===== src/rtl/seq_multiplier.sv =====
// Sequential shift-add multiplier: one add-and-shift step per clock, WIDTH steps, Done pulse after the last step.
// Optional two's-complement mode compiled in with macro SEQ_MULTIPLIER_SIGNED_EN (Signed port ignored otherwise).
module seq_multiplier #(
    parameter int WIDTH = 16
) (
    input  logic                 Clk,
    input  logic                 Reset,
    input  logic                 Start,
    input  logic                 Signed,
    input  logic [WIDTH-1:0]     Multiplicando,
    input  logic [WIDTH-1:0]     Multiplicador,
    output logic [2*WIDTH-1:0]   Produto,
    output logic                 Busy,
    output logic                 Done
);

    localparam int CW = (WIDTH > 1) ? $clog2(WIDTH) : 1;
    localparam logic [CW-1:0] LAST = CW'(WIDTH - 1);

    typedef enum logic [1:0] {IDLE, RUN, DONE} state_t;

    state_t            state_q;
    logic [CW-1:0]     cnt_q;
    logic [WIDTH-1:0]  mcand_q;
    logic [WIDTH-1:0]  acc_q;
    logic [WIDTH-1:0]  mplier_q;
    logic              busy_q;
    logic              done_q;

    logic              ext_a;
    logic              ext_m;
    logic              sub;
    logic [WIDTH:0]    a_ext;
    logic [WIDTH:0]    m_ext;
    logic [WIDTH:0]    sum;
    logic [WIDTH-1:0]  acc_d;
    logic [WIDTH-1:0]  mplier_d;

`ifdef SEQ_MULTIPLIER_SIGNED_EN
    logic              signed_q;
`else
    logic              unused_signed;
    assign unused_signed = Signed;
`endif

    // The product lives in {acc, mplier}; the multiplier bits shift out as product bits shift in.
    always_comb begin
        ext_a = 1'b0;
        ext_m = 1'b0;
        sub   = 1'b0;
`ifdef SEQ_MULTIPLIER_SIGNED_EN
        ext_a = signed_q & acc_q[WIDTH-1];
        ext_m = signed_q & mcand_q[WIDTH-1];
        sub   = signed_q & (cnt_q == LAST);
`endif
        a_ext = {ext_a, acc_q};
        m_ext = {ext_m, mcand_q};
        sum   = a_ext;
        if (mplier_q[0]) begin
            sum = sub ? (a_ext - m_ext) : (a_ext + m_ext);
        end
        acc_d    = sum[WIDTH:1];
        mplier_d = {sum[0], mplier_q[WIDTH-1:1]};
    end

    always_ff @(posedge Clk) begin
        if (Reset) begin
            state_q  <= IDLE;
            cnt_q    <= '0;
            mcand_q  <= '0;
            acc_q    <= '0;
            mplier_q <= '0;
            busy_q   <= 1'b0;
            done_q   <= 1'b0;
`ifdef SEQ_MULTIPLIER_SIGNED_EN
            signed_q <= 1'b0;
`endif
        end else begin
            case (state_q)
                IDLE, DONE: begin
                    done_q <= 1'b0;
                    if (Start) begin
                        state_q  <= RUN;
                        busy_q   <= 1'b1;
                        cnt_q    <= '0;
                        mcand_q  <= Multiplicando;
                        acc_q    <= '0;
                        mplier_q <= Multiplicador;
`ifdef SEQ_MULTIPLIER_SIGNED_EN
                        signed_q <= Signed;
`endif
                    end else begin
                        state_q <= IDLE;
                    end
                end
                RUN: begin
                    acc_q    <= acc_d;
                    mplier_q <= mplier_d;
                    cnt_q    <= cnt_q + 1'b1;
                    if (cnt_q == LAST) begin
                        state_q <= DONE;
                        busy_q  <= 1'b0;
                        done_q  <= 1'b1;
                    end
                end
                default: begin
                    state_q <= IDLE;
                    busy_q  <= 1'b0;
                    done_q  <= 1'b0;
                end
            endcase
        end
    end

    assign Produto = {acc_q, mplier_q};
    assign Busy    = busy_q;
    assign Done    = done_q;

endmodule


===== config.mk =====
export PLATFORM = asap7
export DESIGN_NAME = seq_multiplier
export DESIGN_NICKNAME = d
export VERILOG_FILES = /design/src/rtl/seq_multiplier.sv
export SDC_FILE = /design/constraint.sdc
export NUM_CORES = 1
export LEC_CHECK = 0
export BUFFER_PORTS_ARGS = -buffer_cell BUFx4_ASAP7_75t_R
export CAP_MARGIN = 20
export CORE_UTILIZATION = 50
export CORNER = BC
export DETAILED_ROUTE_END_ITERATION = 8
export PLACE_DENSITY = 0.82
export REMOVE_ABC_BUFFERS = 1
export SLEW_MARGIN = 20
export SYNTH_ARGS = -nofsm -noshare
export SYNTH_HDL_FRONTEND = slang
export SYNTH_SLANG_ARGS = --single-unit

===== constraint.sdc =====
# times in ps, capacitances in fF
create_clock -name Clk -period 325 [get_ports Clk]
set_clock_uncertainty 20 [all_clocks]
set_input_delay 97.5 -clock Clk [delete_from_list [all_inputs] [get_ports Clk]]
set_output_delay 97.5 -clock Clk [all_outputs]
set_load 1 [all_outputs]

==> results of run 1 <==
[synthesized netlist by cell type (2+ instances only)]
cell type  number  area (um2)
AND2x2         14        1.22
AND3x1         13        1.14
AO21x1         18        1.57
AO221x1         6       0.875
AO32x1          9        1.05
AOI21x1         4       0.467
BUFx2          33        2.41
BUFx3           3       0.262
BUFx6f          3       0.437
DFFHQNx1       56        16.3
INVx1          41        1.79
MAJx2          13        1.71
NAND2x1        31        2.71
NAND3x1         4       0.642
NOR2x1         17        1.49
NOR3x1          2       0.321
OA211x2        33        3.85
OA21x2         25        2.55
OA222x2         2       0.350
OA22x2          3       0.437
OAI21x1        16        1.87
OAI22x1         4       0.583
OR2x2          14        1.22
OR3x1          15        1.31
OR4x1           2       0.204
XNOR2x1         4       0.700
XNOR2x2         8        1.28
XOR2x2         17        2.73
[layout make-up]
class / count / area [um2] / area share [%]
Tap cell: 74 / 2.16 / 3.55
Clock buffer: 6 / 0.802 / 1.32
Timing Repair Buffer: 78 / 7.81 / 12.8
Multi-Input combinational cell: 282 / 31.5 / 51.8
Inverter: 41 / 1.79 / 2.95
Clock inverter: 2 / 0.437 / 0.719
Sequential cell: 56 / 16.3 / 26.8
[placed cells by master, fill, tap and decap left out, drive strengths merged]
| cell type | n |
|---|---|
| OAI22 | 4 |
| OR4 | 2 |
| OA211 | 33 |
| FA | 1 |
| OA21 | 25 |
| NAND3 | 4 |
| OAI21 | 16 |
| AO221 | 6 |
| AOI22 | 1 |
| AND3 | 13 |
| CKINVDC | 1 |
| XOR2 | 17 |
| AO21 | 18 |
| AOI211 | 1 |
| NOR3 | 2 |
| OR2 | 14 |
| OA31 | 1 |
| NOR2 | 17 |
| OA22 | 3 |
| MAJ | 13 |
| OA222 | 2 |
| XNOR2 | 12 |
| AOI21 | 4 |
| OR3 | 17 |
| AND4 | 1 |
| INV | 42 |
| DFFHQN | 56 |
| BUF | 84 |
| NAND2 | 31 |
| AND2 | 14 |
| AO32 | 9 |
| AO22 | 1 |
[state kept, by name (all words and copies together) (netlist names)]
register  flops
Busy          1
mcand_q      16
state_q       2
mplier_q     16
acc_q        16
cnt_q         4
Done          1
[path summary, 6_finish.rpt]
kind                                  to  cells after the start  slack, ps             startpoint
setup / recovery  acc_q[15]$_SDFFE_PP0P_                      9         34  acc_q[0]$_SDFFE_PP0P_
hold / removal         Done$_SDFFE_PP0P_                      1         19      Done$_SDFFE_PP0P_
setup reg to reg  acc_q[15]$_SDFFE_PP0P_                      9         34  acc_q[0]$_SDFFE_PP0P_
hold reg to reg        Done$_SDFFE_PP0P_                      1         19      Done$_SDFFE_PP0P_
[power by group through the flow]
stage | registers, uW | logic (uW) | clock network (uW)
3_3_place_gp | 311 | 156 | 0
6_report | 302 | 157 | 166
5_1_grt | 304 | 164 | 176
3_5_place_dp | 311 | 157 | 0
2_1_floorplan | 310 | 111 | 0
4_1_cts | 302 | 158 | 168
[worst max-delay path: stages (launching register included)]
cell and delay, ps:
DFFHQNx1 61, NOR2x1 17, FAx1 23, MAJx2 26, MAJx2 22, OA21x2 20, OA211x2 26, OA21x2 20
OR4x1 28, AOI211x1 11
[routing by layer]
layer,vias up,GRT usage (%)
M1,1516,-
M2,1986,17.8
M3,164,15.7
M4,48,2.29
M5,0,3.05
M6,0,0
M7,-,0
[cell families after synthesis]
group,after synthesis,synth area share (%)
AOI/OAI and AO/OA,124,27.1
xor gates and xnor gates,29,8.93
adders and majority gates,14,3.62
buffers and inverters,80,9.29
DFF,56,31.0
and+or+nand+nor,115,20.1
[stage by stage]
| stage | setup WS, ps | hold slack [ps] | power (uW) |
|---|---|---|---|
| floorplan | 25.5 | 15.4 | 422 |
| global placement | 46.3 | 16.1 | 466 |
| detailed placement | 44.5 | 16.9 | 468 |
| CTS | 37.9 | 18.8 | 628 |
| global route | 29.1 | 20.1 | 643 |
| finish | 34.2 | 19.0 | 625 |
==> results.md, run 1 <==
- Outcome: finished clean
- Post-synthesis sequential area ratio: 31.0%
- Max-cap viol count: 0
- IO Port Bufs: 68
- Sequential Power Share: 48.3%
- Initial Util: 51.7%
- Worst setup path category: flip-flop to flip-flop
- M3 wire len: 471 um
- FMAX: 3440 MHz
- Combinational fraction of design power: 25.2%
- P_sw: 188 uW
- Period utilisation layout: 89.5%
- Final core occ: 59.7%
- Yosys reg bits: 56
- Post-route antenna net violation count: 0
- Share of cells above drive strength 1: 47.1%
- Slew Limit Fails: 0
- Critical Path Fanout Max: 6
- Max Used Layer: M5
- Yosys cell types: 36
- Vias in the first global route: 3572
- Finished Cell Area: 60.8 um2
- Rows: 37
- Placed cell count: 531
- Endpoints failing setup: 0
- Actual slew at the worst max-slew pin: 127 ps
- Total number of vias: 3714
- CORE AREA: 102 um2
- RSZ-0062 raised after global routing: false
- Clk pwr share: 26.6%
- Max clock buf depth: 2
- Slew HR: 60.2%
- Htree depth: 2
- Root Buffer: BUFx2
- Gr ovfl total: 0
- Number of CTS-inserted buffers: 5
- DRC violations left: 0
- Routed wl M4: 81 um
- Worst min-delay path class: flip-flop to flip-flop
- I/O pin cnt: 70
- GP Congestion: 0.557
- Pin count of the biggest net entering global routing: 37
- Leakage power: 0.0404 uW
- Mapped Cells: 418
- CTS tree: done
- Clk sinks: 56
- Period minus WS final: 291 ps
- Diode count: 0
- Hold_buf cts: 0
- Nets: 501
- Worst Path Required: 340 ps
- Synthesized area: 52.7 um2
- HPWL Detailed: 698 um
- First-pass GRT wire length: 1580 um
- Vert. Die Dim: 12.3 um
- Sw Ratio: 30.1%
- Int Power: 437 uW
- TNS Setup: 0 ps
- Worst path arrival time: 306 ps
- Wirelength, routed: 976 um
- Top FF cell, synth: DFFHQNx1
- P&R area growth vs syn: 15.4%
- Die area: 151 um2
- GRT Overall Usage: 7.94%
- DR iter-0 viols: 88
- Insertion delay to the later sink of the worst-skew pair: 49 ps
- Yosys warns: 1
- Syn_area_per_cell: 0.126 um2
- Avg Vias per Cell: 6.89
- Count of final hold-check violations: 0
- DR WL/cell: 1.81 um
- P per Cell Area: 10300 nW/um2
- Post CTS Setup Buffer Count: 0
- Fill cells: 527
- Peak VDD IR: 0.00549 V
- Die X: 12.3 um
- Reg clk slew, reported paths: 45 ps
- DP Area: 59.6 um2
- Post-CTS Resized: 0
- Synth async-reset ratio: 0%
- Finished Layout Cells: 539
- Drt pass-1 iters: 6
- Routed M2 length: 380 um
- Worst Setup Start Kind: flip-flop
- Critical path endpoint category: flip-flop
Note: power is estimated with default switching activity, not from simulation.
==> run 2: changes to the inputs <==
- CORE_UTILIZATION: 50 -> 57
- PLACE_DENSITY: 0.82 -> 0.9
==> run 2 against run 1 <==
Final cell count fell by 0.93%. Core utilization grew 7.4 points. Sequential share of layout area up 0.10 points. Critical path depth unchanged. Clock power fell by 20%. Fmax increased by 0.76%. First-iteration DRC count shrank 14%.
==> results.md, run 2 (synthesis gave the netlist of run 1 again) <==
- Vias in the first global route: 3543 (-0.81%)
- DP Area: 59.5 um2 (-0.24%)
- Slew HR: 59.1% (-1.1 points)
- Reg clk slew, reported paths: 45 ps (about the same)
- Routed wl M4: 73 um (-9.9%)
- Period utilisation layout: 88.8% (-0.67 points)
- Period minus WS final: 289 ps (-2.19 ps)
- Endpoints failing setup: 0 (unchanged)
- Post-CTS Resized: 0 (unchanged)
- Worst min-delay path class: flip-flop to flip-flop
- Placed cell count: 526 (-0.94%)
- CORE AREA: 90.3 um2 (-11%)
- Max clock buf depth: 2 (unchanged)
- Avg Vias per Cell: 7.07 (+2.5%)
- Area occupied by multi-input gates: 31.5 um2 (unchanged)
- Worst setup path category: flip-flop to flip-flop
- DRC violations left: 0 (unchanged)
- Share of cells above drive strength 1: 47.0% (-0.11 points)
- HPWL Detailed: 701 um (+0.37%)
- First-pass GRT wire length: 1600 um (+1.1%)
- GP Congestion: 0.546 (-2.0%)
- Critical Path Slowest Stage Cell: DFFHQNx1
- Clk sinks: 56 (unchanged)
- Routed M2 length: 373 um (-1.8%)
- Peak VDD IR: 0.00345 V (-37%)
- CTS tree: done
- Setup Slack @ Placement: 45.2 ps (+0.707 ps)
- Outcome: finished clean
- Finished Layout Cells: 534 (-0.93%)
- IO Port Bufs: 68 (unchanged)
- Worst path arrival time: 302 ps (-3 ps)
- Final setup margin: 36.4 ps (+2.19 ps)
- Wirelength, routed: 970 um (-0.61%)
- P per Cell Area: 9800 nW/um2 (-4.6%)
- Critical path endpoint category: flip-flop
- Insertion delay to the later sink of the worst-skew pair: 47 ps (-2 ps)
- GRT Overall Usage: 8.78% (+0.84 points)
- DR WL/cell: 1.82 um (+0.32%)
- TNS Setup: 0 ps (unchanged)
- Critical Path Fanout Max: 6 (unchanged)
- Gr ovfl total: 0 (unchanged)
- Delay-heaviest family, CP: compound AO/OA/AOI/OAI gates
- P&R area growth vs syn: 14.9%
- Post-route antenna net violation count: 0 (unchanged)
- Leakage power: 0.0400 uW (-1.2%)
- Actual slew at the worst max-slew pin: 131 ps (+3.57 ps)
- Hold slack: 18.5 ps (-0.489 ps)
- I/O pin cnt: 70 (unchanged)
- RSZ-0062 raised after global routing: false
- FMAX: 3470 MHz (+0.76%)
- Slew Limit Fails: 0 (unchanged)
- Post CTS Setup Buffer Count: 0 (unchanged)
- DR iter-0 viols: 76 (-14%)
- Die area: 135 um2 (-10%)
- CP peak stage delay: 61 ps (about the same)
- Initial Util: 58.4% (+6.7 points)
- Critical path buffers and inverters: 0 (unchanged)
- Worst Setup Start Kind: flip-flop
- Hold_buf cts: 0 (unchanged)
- Max-cap viol count: 0 (unchanged)
- Rows: 35 (-5.4%)
- Commonest non-fill, non-tap cells in the layout: BUFx4, DFFHQNx1, INVx1
- Root Buffer: BUFx2
- Drt pass-1 iters: 4 (-2)
- Pin count of the biggest net entering global routing: 48 (+30%)
- Fill cells: 478 (-9.3%)
- Count of final hold-check violations: 0 (unchanged)
- FF/Latch Area: 16.3 um2 (unchanged)
- Die X: 11.6 um (-5.3%)
- Worst Path Required: 339 ps (about the same)
- Diode count: 0 (unchanged)
- Biggest regs: acc_q: 16 flops, mcand_q: 16 flops, mplier_q: 16 flops
- Most common cell after layout, fill and taps aside: BUFx4
- Vert. Die Dim: 11.6 um (-5.3%)
- Finished Cell Area: 60.6 um2 (-0.38%)
- Total number of vias: 3773 (+1.6%)
- Number of CTS-inserted buffers: 5 (unchanged)
- M3 wire len: 481 um (+2.1%)
- Worst-path cell chain: NOR2x1, FAx1, MAJx2, MAJx2, OA21x2, OA211x2, OA21x2, OR4x1, AOI211x1
- Nets: 500 (-0.20%)
- Htree depth: 2 (unchanged)
run 2: cell types whose count changed in the layout (fill, tap and decap cells not counted):
cell / delta
BUFx24: -1
BUFx3: -2
BUFx6f: +1
CKINVDCx6p67: +1
run 2: worst reg2reg max path, delay by kind of cell (launching register included):
kind            cells  stage delay [ps]
compound gates      4               78
fa+ha+maj           3               71
simple gates        2               46
flops               1               61
run 2: area by class of cell:
| cell class | instances | share of cell area (%) |
|---|---|---|
| inverters | 41 | 2.96 |
| clock inverters | 3 | 1.30 |
| multi-input cells | 282 | 52.0 |
| well taps | 70 | 3.37 |
| repair buffers | 77 | 12.8 |
| clock buffers | 5 | 0.601 |
| flip-flops and latches | 56 | 26.9 |
run 2: worst paths after layout:
check | start | to | slack (ps) | cells past startpoint
worst max-delay path | acc_q[0]$_SDFFE_PP0P_ | acc_q[15]$_SDFFE_PP0P_ | 36 | 9
worst min-delay path | Done$_SDFFE_PP0P_ | Done$_SDFFE_PP0P_ | 18 | 1
worst max register to register | acc_q[0]$_SDFFE_PP0P_ | acc_q[15]$_SDFFE_PP0P_ | 36 | 9
worst min register to register | Done$_SDFFE_PP0P_ | Done$_SDFFE_PP0P_ | 18 | 1
run 2: metrics by stage:
step	power [uW]	utilization [%]
3_5_place_dp	469	65.8
5_1_grt	609	67.1
2_1_floorplan	422	-
4_1_cts	595	67.1
6_report	594	67.1
3_3_place_gp	466	65.8
run 2: where the power goes:
group | switching [uW] | total, uW | internal (uW) | leakage (uW)
clock | 100 | 133 | 33.0 | 0.000525
combinational | 71.2 | 159 | 87.3 | 0.0303
sequential | 21.7 | 302 | 280 | 0.00911
total | 193 | 594 | 401 | 0.0400
run 2: layer usage:
layer  GRT usage [%]  up-vias  part of all wire (%)
M3              17.9      195                    50
M7                 0        -                     0
M4              2.10       44                   7.5
M6                 0        0                     0
M2              19.9     2022                    38
M1                 -     1512                     -
M5              2.75        0                   4.2
==> run 3: changes to the inputs <==
- CORE_ASPECT_RATIO: not set -> 0.8
- CORE_MARGIN: not set -> 1
==> run 3 against run 2 <==
Critical path type unchanged. Via count grew 2.2%. Count of clock-buffer cells in the layout grew 1. Register-to-register slack gained 8 ps. Non-clock buffer count is the same. Final cell count shrank 1.5%. Critical path depth is the same. Clock power grew 17%. Worst hold slack lost 1.2 ps.
==> results.md, run 3 (synthesis gave the netlist of run 1 again) <==
- Outcome: finished clean
- CORE AREA: 89.5 um2 (-0.92%)
- Worst setup path category: flip-flop to flip-flop
- Hold Path Cell Cnt: 1 (unchanged)
- Nets: 500 (unchanged)
- Max clock buf depth: 2 (unchanged)
- IO Port Bufs: 68 (unchanged)
- Share of cells above drive strength 1: 47.0% (unchanged)
- TNS Setup: 0 ps (unchanged)
- Wirelength, routed: 980 um (+1.0%)
- Total number of vias: 3857 (+2.2%)
- Vias in the first global route: 3689 (+4.1%)
- DRC violations left: 0 (unchanged)
- Worst Setup Start Kind: flip-flop
- Avg Vias per Cell: 7.33 (+3.8%)
- Vert. Die Dim: 10.6 um (-8.7%)
- DR WL/cell: 1.86 um (+2.6%)
- I/O pin cnt: 70 (unchanged)
- Diode count: 0 (unchanged)
- Slew HR: 73.1% (+14 points)
- Post CTS Setup Buffer Count: 0 (unchanged)
- P&R area growth vs syn: 14.5%
- Biggest regs: acc_q: 16 flops, mcand_q: 16 flops, mplier_q: 16 flops
- Post-route antenna net violation count: 0 (unchanged)
- FMAX: 3570 MHz (+2.9%)
- Fill cells: 442 (-7.5%)
- Max-cap viol count: 0 (unchanged)
- Initial Util: 58.9% (+0.54 points)
- Endpoints failing setup: 0 (unchanged)
- Most common cell after layout, fill and taps aside: BUFx4
- Root Buffer: BUFx4
- Htree depth: 2 (unchanged)
- Number of CTS-inserted buffers: 5 (unchanged)
- Die area: 135 um2 (+0.19%)
- Drt pass-1 iters: 4 (unchanged)
- Commonest non-fill, non-tap cells in the layout: BUFx4, DFFHQNx1, INVx1
- Worst path arrival time: 295 ps (-7 ps)
- R2R cell count: 9 (unchanged)
- Peak VDD IR: 0.00466 V (+35%)
- DR iter-0 viols: 103 (+36%)
- Post-CTS Resized: 0 (unchanged)
- RSZ-0062 raised after global routing: false
- Critical path endpoint category: flip-flop
- Rows: 31 (-11%)
- HPWL Detailed: 730 um (+4.1%)
- Worst r2r src: acc_q[0]$_SDFFE_PP0P_
- GP Congestion: 0.587 (+7.6%)
- Die X: 12.8 um (+9.8%)
- Worst R2R Setup Slack: 45 ps (+8 ps)
- Count of final hold-check violations: 0 (unchanged)
- Clk sinks: 56 (unchanged)
- Critical Path Fanout Max: 6 (unchanged)
- Period minus WS final: 280 ps (-8.13 ps)
- Reg clk slew, reported paths: 23 ps (-22 ps)
- Period utilisation layout: 86.3% (-2.5 points)
- First-pass GRT wire length: 1630 um (+1.9%)
- Worst min-delay path class: flip-flop to flip-flop
- Slew Limit Fails: 0 (unchanged)
- Leakage power: 0.0402 uW (+0.72%)
- Gr ovfl total: 0 (unchanged)
- Hold_buf cts: 0 (unchanged)
- P per Cell Area: 10200 nW/um2 (+4.0%)
- Critical Path Start: acc_q[0]$_SDFFE_PP0P_
- Pin count of the biggest net entering global routing: 39 (-19%)
- GRT Overall Usage: 9.08% (+0.30 points)
- CP Capture Point: acc_q[15]$_SDFFE_PP0P_
- CTS tree: done
- Worst Path Required: 340 ps (about the same)
- Actual slew at the worst max-slew pin: 86.0 ps (-44.8 ps)
- FF-to-FF End: acc_q[15]$_SDFFE_PP0P_
- Insertion delay to the later sink of the worst-skew pair: 45 ps (-2 ps)
- Final core occ: 67.5% (+0.38 points)
==> run 3: metal layers <==
metal	up-vias	wire, um	GRT usage, %
M3	276	455	17.5
M7	-	0	0
M4	56	111	2.37
M2	2011	371	21.4
M1	1514	-	-
M6	0	0	0
M5	0	42	2.94
==> run 3: how the worst min path moves through the flow <==
| stage | slack [ps] | end | start |
|---|---|---|---|
| final | 17 | Done$_SDFFE_PP0P_ | Done$_SDFFE_PP0P_ |
| after detailed placement | 17 | Done$_SDFFE_PP0P_ | Done$_SDFFE_PP0P_ |
| after global routing | 19 | Done$_SDFFE_PP0P_ | Done$_SDFFE_PP0P_ |
| after floorplan | 15 | Done$_SDFFE_PP0P_ | Done$_SDFFE_PP0P_ |
| after global placement | 16 | Done$_SDFFE_PP0P_ | Done$_SDFFE_PP0P_ |
| after CTS | 17 | Done$_SDFFE_PP0P_ | Done$_SDFFE_PP0P_ |
==> run 3: cell type report <==
type | instances | area, um2 | area share, %
Clock inverter | 2 | 0.423 | 0.700
Tap cell | 62 | 1.81 | 2.99
Timing Repair Buffer | 77 | 7.79 | 12.9
Clock buffer | 6 | 0.744 | 1.23
Multi-Input combinational cell | 282 | 31.5 | 52.2
Sequential cell | 56 | 16.3 | 27.0
Inverter | 41 | 1.79 | 2.97
==> run 3: through the flow <==
stage	hold WS [ps]	setup slack [ps]	total power (uW)	cell area, um2	cells
floorplan	15.4	25.5	422	49.6	379
global placement	16.3	41.6	467	59.2	518
detailed placement	16.6	41.4	469	59.2	518
CTS	17.3	44.0	616	60.4	526
global route	19.3	32.5	631	60.4	526
finish	17.3	44.5	616	60.4	526
==> run 3: worst max-delay path: stages, from the launching register on <==
cell and delay, ps:
DFFHQNx1 56, NOR2x1 17, FAx1 23, MAJx2 26, MAJx2 21, OA21x2 20, OA211x2 26, OA21x2 20
OR4x1 28, AOI211x1 11
==> run 3: report_power, final <==
part | internal, uW | switching (uW) | total, uW
clock network | 63.9 | 92.5 | 156
registers | 279 | 20.4 | 300
logic | 87.4 | 72.3 | 160
